==> config.mk <==
export PLATFORM = ihp-sg13g2
export DESIGN_NAME = comp_bist
export DESIGN_NICKNAME = d
export VERILOG_FILES = /design/src/rtl/comp_pkg.sv /design/src/rtl/comp_ref.sv /design/src/rtl/comp_bist.sv
export SDC_FILE = /design/constraint.sdc
export NUM_CORES = 1
export LEC_CHECK = 0
export CAP_MARGIN = 20
export CORE_MARGIN = 24
export CORE_UTILIZATION = 30
export DETAILED_ROUTE_END_ITERATION = 10
export DONT_BUFFER_PORTS = 1
export PLACE_DENSITY = 0.54
export RECOVER_POWER = 100
export SYNTH_ARGS = -nofsm -noshare
export SYNTH_HDL_FRONTEND = slang
export SYNTH_SLANG_ARGS = --single-unit
==> constraint.sdc <==
create_clock -name clk -period 2.4 [get_ports clk]
set_input_delay 0.72 -clock clk [delete_from_list [all_inputs] [get_ports clk]]
set_output_delay 0.72 -clock clk [all_outputs]
set_load 0.01 [all_outputs]
==> src/rtl/comp_pkg.sv <==
// Shared types and sizes for the 2-bit comparator self-test.
// Holds the sequencer state encoding and the golden-result bundle.
package comp_pkg;
    localparam int VEC_W   = 4;
    localparam int NUM_VEC = 16;
    localparam int OP_W    = 2;

    typedef enum logic [1:0] {
        ST_IDLE,
        ST_SETTLE,
        ST_CHECK,
        ST_DONE
    } state_t;

    typedef struct packed {
        logic gt;
        logic eq;
        logic lt;
    } cmp_res_t;
endpackage

==> src/rtl/comp_ref.sv <==
// Golden 2-bit magnitude comparator; purely combinational, zero latency.
// No flow control: output follows a/b in the same cycle.
module comp_ref
    import comp_pkg::*;
(
    input  logic [OP_W-1:0] a,
    input  logic [OP_W-1:0] b,
    output cmp_res_t        res
);
    always_comb begin
        res.gt = (a > b);
        res.eq = (a == b);
        res.lt = (a < b);
    end
endmodule

==> src/rtl/comp_bist.sv <==
// Sweeps all 16 operand pairs into an external comparator and scores its results.
// Latency: 16*(SETTLE+1) cycles per sweep; start is ignored while busy, no backpressure.
module comp_bist
    import comp_pkg::*;
#(
    parameter int SETTLE = 2
) (
    input  logic            clk,
    input  logic            rst,
    input  logic            start,
    output logic [OP_W-1:0] a,
    output logic [OP_W-1:0] b,
    input  logic            s1,
    input  logic            s2,
    input  logic            s3,
    output logic            busy,
    output logic            done,
    output logic            pass,
    output logic [4:0]      err_count,
    output logic            fail_valid,
    output logic [3:0]      first_fail
);
    state_t           state, state_nxt;
    logic [VEC_W-1:0] vec, vec_nxt;
    logic [3:0]       cnt, cnt_nxt;
    logic [4:0]       err_nxt;
    logic             fv_nxt;
    logic [3:0]       ff_nxt;
    cmp_res_t         golden;
    logic             mismatch;

    // Operands come straight off the vector register, so they are registered and
    // stay frozen on the last vector while DONE holds.
    assign a = vec[VEC_W-1:OP_W];
    assign b = vec[OP_W-1:0];

    comp_ref u_ref (
        .a   (a),
        .b   (b),
        .res (golden)
    );

    // Any bit differing counts, which also catches non-one-hot comparator outputs.
    assign mismatch = ({s1, s2, s3} != {golden.gt, golden.eq, golden.lt});

    assign busy = (state == ST_SETTLE) || (state == ST_CHECK);
    assign done = (state == ST_DONE);
    assign pass = done && (err_count == 5'd0);

    always_comb begin
        state_nxt = state;
        vec_nxt   = vec;
        cnt_nxt   = cnt;
        err_nxt   = err_count;
        fv_nxt    = fail_valid;
        ff_nxt    = first_fail;
        case (state)
            ST_IDLE, ST_DONE: begin
                if (start) begin
                    state_nxt = ST_SETTLE;
                    vec_nxt   = '0;
                    cnt_nxt   = '0;
                    err_nxt   = '0;
                    fv_nxt    = 1'b0;
                    ff_nxt    = '0;
                end
            end
            ST_SETTLE: begin
                if (cnt == 4'(SETTLE - 1)) begin
                    state_nxt = ST_CHECK;
                end else begin
                    cnt_nxt = cnt + 4'd1;
                end
            end
            ST_CHECK: begin
                if (mismatch) begin
                    err_nxt = err_count + 5'd1;
                    if (!fail_valid) begin
                        fv_nxt = 1'b1;
                        ff_nxt = vec;
                    end
                end
                if (vec == VEC_W'(NUM_VEC - 1)) begin
                    state_nxt = ST_DONE;
                end else begin
                    state_nxt = ST_SETTLE;
                    vec_nxt   = vec + 4'd1;
                    cnt_nxt   = '0;
                end
            end
            default: state_nxt = ST_IDLE;
        endcase
    end

    always_ff @(posedge clk) begin
        if (rst) begin
            state      <= ST_IDLE;
            vec        <= '0;
            cnt        <= '0;
            err_count  <= '0;
            fail_valid <= 1'b0;
            first_fail <= '0;
        end else begin
            state      <= state_nxt;
            vec        <= vec_nxt;
            cnt        <= cnt_nxt;
            err_count  <= err_nxt;
            fail_valid <= fv_nxt;
            first_fail <= ff_nxt;
        end
    end
endmodule

Word level (Yosys, flattened, before mapping)
Cells that the tools add are included.
Widths: inputs -> output; s select.
{"block": "word_totals", "in_bits": 6, "word_cells": 54, "ff_bits": 20, "out_inout_bits": 17}
{"block": "classes", "addsub": 3, "n_eq_ne": 13, "reduce_logical": 11, "muxes": 19, "order_cmp": 2}
{"op": "$mux 4", "n": 6}
{"op": "$pmux 4 s2", "n": 2}
{"op": "$pmux 4 s3", "n": 1}
{"op": "$mux 5", "n": 2}
{"op": "$ne 2x2->1 const B", "n": 5}
{"op": "$pmux 5 s2", "n": 1}
{"op": "$reduce_and 3->1", "n": 3}
{"op": "$add 4x1->4 const B", "n": 2}
{"op": "$mux 2", "n": 3}
{"op": "$pmux 2 s3", "n": 1}
{"op": "$add 5x1->5 const B", "n": 1}
{"op": "$logic_not 5->1", "n": 1}
{"op": "$eq 2x2->1 const B", "n": 2}
{"op": "$eq 4x1->1 const B", "n": 1}
{"op": "$eq 4x4->1 const B", "n": 1}
{"op": "$reduce_and 4->1", "n": 1}
{"op": "$ne 3x3->1", "n": 1}
{"op": "$eq 2x1->1 const B", "n": 1}
{"op": "$eq 2x2->1", "n": 1}
{"op": "$gt 2x2->1", "n": 1}
{"op": "$logic_not 2->1", "n": 1}
{"op": "$lt 2x2->1", "n": 1}
{"op": "$mux 1", "n": 2}
{"op": "$ne 2x1->1 const B", "n": 1}
{"op": "other kinds (6)", "n": 6}

Depth between registers and ports, before layout
Gate-level depths: netlist of the first run.
{"block": "depth", "word_depth": 4, "mapped_depth": 8, "mapped_depth_nobuf": 6}

Modules after synthesis
Synthesis of the first run repeated with hierarchy kept, for this count alone.
{"block": "unflattened", "hier_cells": 134, "hier_area_um2": 2121.0}
{"mod": "comp_bist", "n_inst": 1, "area_each_um2": 2019.4, "cells_per_inst": 123, "seq_area_each_um2": 979.8}
{"mod": "comp_ref", "n_inst": 1, "area_each_um2": 101.6, "cells_per_inst": 11, "seq_area_each_um2": 0.0}

Worst setup path after synthesis of the first run
Ideal clock, no wire load.
{"block": "synth_path", "path_kind": "in2reg", "from": "input s2", "to": "register err_count[3]", "t_arrival_ns": 1.393, "path_stages": 7, "n_path_buf": 1, "t_required_ns": 2.262, "slack_ns": 0.869, "setup_ns": 0.138, "path_cell_list": "nor2_1 -> a21oi_1 -> a21oi_1 -> or3_1 -> buf_4 -> a21o_1 -> a221oi_1"}
{"block": "synth_via", "elab_chain_len": 3}
{"item": "from (decl)", "line_no": "comp_bist.sv:14", "rtl": "input logic s2,"}
{"item": "$ne 3x3->1", "line_no": "comp_bist.sv:44", "rtl": "assign mismatch = ({s1, s2, s3} != {golden.gt, golden.eq, golden.lt});"}
{"item": "$ne 2x2->1 (no line)"}
{"item": "$reduce_and 3->1 (no line)"}
{"item": "to (signal assigned)", "line_no": "comp_bist.sv:107", "rtl": "err_count <= err_nxt;"}
{"item": "to (decl)", "line_no": "comp_bist.sv:19", "rtl": "output logic [4:0] err_count,"}
No other way between the ends.
A chain may end at the register's enable or synchronous reset.

Final worst setup path of the first run
{"block": "layout_path", "from": "register state[0]", "to": "output pass"}
{"block": "layout_via", "elab_chain_len": 2}
{"item": "from (decl)", "line_no": "comp_bist.sv:23", "rtl": "state_t state, state_nxt;"}
{"item": "from (signal assigned)", "line_no": "comp_bist.sv:104", "rtl": "state <= state_nxt;"}
{"item": "$eq 2x2->1", "line_no": "comp_bist.sv:47", "rtl": "assign done = (state == ST_DONE);"}
{"item": "via done", "line_no": "comp_bist.sv:17", "rtl": "output logic done,"}
{"item": "$logic_and 1x1->1", "line_no": "comp_bist.sv:48", "rtl": "assign pass = done && (err_count == 5'd0);"}
{"item": "to (decl)", "line_no": "comp_bist.sv:18", "rtl": "output logic pass,"}
The timed path passes the listed nets, and every way through them passes these cells.

==> run_results.csv, run 1 <==
group,metric,value,unit
timing,drv_fanout,0,
synthesis,netlist.area_leader.share,40.5,%
setup_path,critical-path-top-delay-family,"simple AND/OR/NAND/NOR gates",
pwr,leakagePower,330,nW
setup_path,crit_required,1.68,ns
worst_hold_path,hold_start,"cnt[0]$_SDFFE_PP0P_",
detailed_routing,antenna_left,0,
finish,syn_to_final_growth,4.35,%
synthesis,synth_commonest_cells,"20 x dfrbpq_1, 18 x nor2_1, 17 x o21ai_1, 15 x a21oi_1, 15 x inv_1",
detailed_routing,firstDrtPassIters,4,
timing,slew_headroom,85.3,%
setup_path,crit_buf_inv,1,
timing,min_period,1.80,ns
clocking,clock_sinks,20,
finish,fin_area,2520,um2
global_route,grt_overflow,0,
pwr,swShare,18.3,%
place,dpl_cell_area,2460,um2
global_route,grt_pass1_wl,7100,um
detailed_routing,vias,1157,
place,dpl.cell_count,187,
global_route,grt_max_degree,20,
finish,num_antenna_cells,0,
pwr,p_comb_share,10.6,%
timing,maxClockFrequency,556,MHz
clocking,hold_buffers,0,
clocking,cts_buffers,5,
timing,fin_tns_setup,0,ns
synthesis,synth_seq_cells,20,
floorplanning,die-width,138,um
global_route,grt_pass1_vias,1154,
finish,drive_gt1_share,2.60,%
floorplanning,taps,0,
floorplanning,start_util,31.1,%
timing,period_share,74.9,%
setup_path,cp-startpoint,"state[0]$_SDFFE_PP0P_",
clocking,cts_max_level,2,
setup_path,worstSetupPathType,"reg -> out",
pwr,ir_drop,1290,uV
floorplanning,die-area,19000,um2
setup_path,slowest_delay,0.24,ns
clocking,cts_tree,"built",
global_route,antenna_found_initial,0,
timing,rsz0062_at_grt,"false",
setup_path,cp-end-kind,"output pin",
pwr,power.internal,0.565,mW
global_route,grtUsageTotal,3.34,%
place,io_buffers,0,
place,post-dp-hpwl,3690,um
floorplanning,io_pins,23,
timing,skew,0.00286,ns
detailed_routing,drc,0,
detailed_routing,postRouteWirelength,4560,um
clocking,insertion_delay,0.19,ns
setup_path,crit_path_top_delay_cell,"dfrbpq_1",
clocking,ctsResizeCount,0,
timing,slew_viol_final,0,
setup_path,crit_fanout,7,
floorplanning,die_y,138,um
synthesis,synthCells,168,
clocking,clk_pin_slew,0.04,ns
clocking,cts_setup_buffers,0,
synthesis,yosysMostFrequentCell,"dfrbpq_1",
setup_path,worstPathCellList,"inv_1, nor2_1, nand3_1, nor4_1",
pwr,clkPwrFrac,21.3,%
synthesis,yosysWarnings,1,
timing,worstMarginPinSlew,0.370,ns
detailed_routing,viasPerCell,6.03,
pwr,powerDensity,274,nW/um2
worst_hold_path,min_path_type,"reg -> reg",
timing,final-setup-viol-count,0,
place,gp_congestion,0.478,
synthesis,synth_largest_area_cell,"dfrbpq_1",
synthesis,yosys-top-cells-area,"dfrbpq_1 41%, o21ai_1 6.4%, a21oi_1 5.6%, nor2_1 5.4%, nand3_1 4.1%",
detailed_routing,post_drt_wl_per_cell,23.8,um
finish,nets,200,
finish,stdcell_count,192,
synthesis,ys.flop_type,"dfrbpq_1",
job,max-cap-violations,0,
pwr,p_switching,0.127,mW
synthesis,synth_area,2420,um2
floorplanning,coreArea,7760,um2
setup_path,arrival,1.08,ns
clocking,cts.root.buffer_cell,"buf_4",
setup_path,r2r_start,"vec[3]$_SDFFE_PP0P_",
clocking,cts_buffer_depth,2,
detailed_routing,first_iter_violations,34,
run_status,status,"completed",
synthesis,yosysSeqAreaShare,40.5,%
synthesis,ys_types,30,
setup_path,start_kind,"flip-flop",
timing,hold_viol_final,0,
floorplanning,rows,23,
synthesis,syn_avg_cell_area,14.4,um2
pwr,seqPwrFrac,68.2,%
timing,finalHoldWorstSlack,0.327,ns
## stage by stage
step | util (%) | worst slack, ns | power, mW
floorplan | - | 0.869 | 0.547
global placement | 31.7 | 0.720 | 0.551
global route | 32.5 | 0.461 | 0.721
CTS | 32.7 | 0.551 | 0.699
detailed placement | 31.7 | 0.704 | 0.551
finish | 32.5 | 0.602 | 0.692
## area by class of cell
class                           count  area [um2]
Sequential cell                    20         980
Inverter                           15        81.6
Clock buffer                        5        72.6
Tie cell                           20         145
Fill cell                         533        5240
Multi-Input combinational cell    125        1190
Timing Repair Buffer                7        50.8
## routing by layer
layer / routed length [um] / track usage (%)
Metal2: 2370 / 7.91
Metal3: 2090 / 5.68
Metal4: 83 / 0
Metal5: 18 / 0
## kinds of logic (layout without fill, tap and decap cells)
kind of cell	Yosys count	after routing	share of synthesized area [%]
DFF	20	20	40.5
buffers and inverters	22	27	9.31
muxes	2	2	1.50
xor gates and xnor gates	4	4	2.40
and+or+nand+nor	78	78	28.9
other	1	20	0.300
AOI/OAI and AO/OA	41	41	17.0
## state kept, by name, summed over array words and instances, names as in the netlist
name and count:
cnt 4, fail_valid 1, first_fail 4, err_count 5, vec 4, state 2
## power by group through the flow
stage               sequential, mW  clock [mW]  combinational [mW]
floorplan                    0.475           0              0.0715
global placement             0.477           0              0.0742
detailed placement           0.477           0              0.0738
CTS                          0.471       0.153              0.0740
global route                 0.472       0.166              0.0836
finish                       0.471       0.147              0.0730
## placed cells by master (no fill, tap or decap), types with 2 or more instances in the layout
master,netlist,layout
nand2b_1,8,8
a221oi_1,4,4
and2_1,7,7
buf_1,1,7
or3_1,4,4
nor2_1,18,18
or2_1,3,3
o21ai_1,17,17
nand3_1,11,11
nor3_1,9,10
xor2_1,3,3
nand2_1,8,8
tiehi,1,20
a21oi_1,15,16
dfrbpq_1,20,20
inv_1,15,15
mux2_1,2,2
a21o_1,3,3
nor4_1,3,3
nor2b_1,3,3
buf_4,3,5
## worst reg2reg max path: stages, from the launching register on
cell and delay, ns:
dfrbpq_1 0.25, buf_1 0.16, nand2b_1 0.14, a21oi_1 0.16, xor2_1 0.16, nor3_1 0.10, a221oi_1 0.36, o21ai_1 0.14
## final timing paths
path / endpoint / cells after the start / slack [ns]
min: cnt[0]$_SDFFE_PP0P_ / 2 / 0.33
max: pass / 4 / 0.60
max reg2reg: first_fail[0]$_SDFFE_PP0P_ / 7 / 0.80
min reg2reg: cnt[0]$_SDFFE_PP0P_ / 2 / 0.33
Note: power is estimated with default switching activity, not from simulation.
==> inputs of run 2 (changes only) <==
PLACE_DENSITY = 0.56   (was 0.54)
clock period = 1.55 ns   (was 2.4 ns; I/O delays follow)
==> run 2 against run 1 <==
  * Count of clock-buffer cells in the layout unchanged
  * Critical endpoint unchanged
  * Register-to-register slack worse by 0.58 ns
  * First-iteration DRC count increased by 5.9%
  * Final cell count rose by 1.6%
  * Flip-flop and latch count stayed put
  * Wire length up 1.2%
  * Sequential power grew 55%
  * Clock power grew 59%
  * Non-clock buffer count rose by 3
  * Largest power group unchanged
  * Global-route usage about the same
  * Die area stayed put
==> run_results.csv, run 2 (synthesized netlist as in run 1, its figures left out) <==
group,metric,value,unit
global_route,grt_overflow,0,
timing,rsz0062_at_grt,"false",
setup_path,reg2reg_to,"first_fail[0]$_SDFFE_PP0P_",
global_route,grt_pass1_vias,1186,
timing,slew_viol_final,0,
finish,syn_to_final_growth,6.08,%
detailed_routing,first_iter_violations,36,
detailed_routing,drc,0,
detailed_routing,firstDrtPassIters,4,
clocking,cts_buffers,5,
clocking,cts_max_level,2,
detailed_routing,antenna_left,0,
finish,num_antenna_cells,0,
clocking,clock_sinks,20,
floorplanning,die_y,138,um
timing,final-setup-viol-count,0,
place,gp_congestion,0.478,
job,max-cap-violations,0,
setup_path,start_kind,"flip-flop",
global_route,grt_max_degree,20,
finish,utilization,33.0,%
setup_path,worstPathCellList,"inv_2, nor2_1, nand3_1, nor4_2",
detailed_routing,post_drt_wl_per_cell,23.7,um
finish,nFillCells,531,
timing,drv_fanout,0,
setup_path,crit_fanout,7,
setup_path,slowest_delay,0.23,ns
worst_hold_path,min_path_cells,2,
timing,skew,0.00233,ns
clocking,cts_buffer_depth,2,
place,post-dp-hpwl,3700,um
detailed_routing,viasPerCell,6.02,
finish,regMostFlops,"err_count",
floorplanning,rows,23,
detailed_routing,postRouteWirelength,4620,um
pwr,powerDensity,421,nW/um2
global_route,grtUsageTotal,3.36,%
setup_path,cp-end-kind,"output pin",
timing,hold_viol_final,0,
setup_path,r2r_start,"vec[2]$_SDFFE_PP0P_",
setup_path,crit_required,1.08,ns
global_route,grt_pass1_wl,7250,um
setup_path,rr_worst_depth,6,
timing,fin_tns_setup,0,ns
setup_path,r2r_setup_slack,0.22,ns
run_status,status,"completed",
worst_hold_path,hold_start,"cnt[0]$_SDFFE_PP0P_",
timing,maxClockFrequency,714,MHz
pwr,ir_drop,3440,uV
place,io_buffers,0,
global_route,antenna_found_initial,0,
clocking,cts.root.buffer_cell,"buf_4",
clocking,clk_pin_slew,0.04,ns
worst_hold_path,hold_path_end,"cnt[0]$_SDFFE_PP0P_",
clocking,cts_setup_buffers,0,
finish,largest_reg_flops,5,
floorplanning,start_util,31.1,%
floorplanning,die-area,19000,um2
clocking,insertion_delay,0.19,ns
timing,worstMarginPinSlew,0.307,ns
floorplanning,die-width,138,um
finish,nets,203,
floorplanning,io_pins,23,
timing,slew_headroom,87.7,%
finish,layout_commonest_cell,"tiehi",
clocking,cts_tree,"built",
finish,final_cell_mix,"20 x tiehi, 19 x dfrbpq_1, 18 x nor2_1, 17 x o21ai_1, 15 x a21oi_1",
setup_path,arrival,0.94,ns
timing,finalHoldWorstSlack,0.324,ns
timing,min_period,1.40,ns
worst_hold_path,min_path_type,"reg -> reg",
clocking,hold_buffers,0,
timing,period_share,90.3,%
finish,drive_gt1_share,4.62,%
setup_path,worstSetupPathType,"reg -> out",
detailed_routing,vias,1173,
setup_path,crit_path_top_delay_cell,"dfrbpq_2",
pwr,leakagePower,328,nW
floorplanning,taps,0,
floorplanning,coreArea,7760,um2
==> run 2: power breakdown <==
part	internal [mW]	total [mW]	switching (mW)
clock network	0.119	0.233	0.114
logic	0.0408	0.115	0.0745
registers	0.718	0.732	0.0132
==> run 2: metal layers <==
| layer | vias to the layer above | wire, um | track usage [%] | share of wire (%) |
|---|---|---|---|---|
| Metal1 | 630 | - | - | - |
| Metal2 | 535 | 2480 | 8.18 | 54 |
| Metal3 | 8 | 2110 | 5.55 | 46 |
| Metal4 | 0 | 23 | 0 | 0.50 |
| Metal5 | - | 0 | 0 | 0 |
==> run 2: cell type report <==
type	instances	area (um2)	share of cell area [%]
clock buffers	5	72.6	2.83
inverters	15	83.5	3.26
multi-input cells	125	1210	47.1
flip-flops and latches	20	982	38.3
tie cells	20	145	5.66
repair buffers	10	72.6	2.83
==> run 2: how the worst max path moves through the flow <==
| stage | startpoint | end |
|---|---|---|
| 2_1_floorplan | s2 | err_count[3]$_SDFFE_PP0P_ |
| 6_report | state[0]$_SDFFE_PP0P_ | pass |
| 4_1_cts | state[0]$_SDFFE_PP0P_ | pass |
| 5_1_grt | state[0]$_SDFFE_PP0P_ | pass |
| 3_3_place_gp | s2 | first_fail[2]$_SDFFE_PP0P_ |
| 3_5_place_dp | s2 | err_count[3]$_SDFFE_PP0P_ |
==> run 2: repair_timing <==
item	4_1_cts	5_1_grt
setup endpoints to repair	1	1
resized for setup	1	2
pin swaps	0	1
endpoints found under the hold margin	0	0
==> run 2: stage by stage <==
stage / instances / cell area [um2] / setup WS (ns) / total power [mW]
2_1_floorplan: 187 / 2550 / 0.274 / 0.847
3_3_place_gp: 190 / 2480 / 0.179 / 0.854
3_5_place_dp: 190 / 2480 / 0.146 / 0.855
4_1_cts: 195 / 2570 / 0.0628 / 1.09
5_1_grt: 195 / 2560 / 0.0544 / 1.13
6_report: 195 / 2560 / 0.150 / 1.08
==> run 2: critical path: cells and delay by family, from the launching register on <==
kind	cells	cell delay, ns
and+or+nand+nor	3	0.45
buffers and inverters	1	0.07
DFF	1	0.23
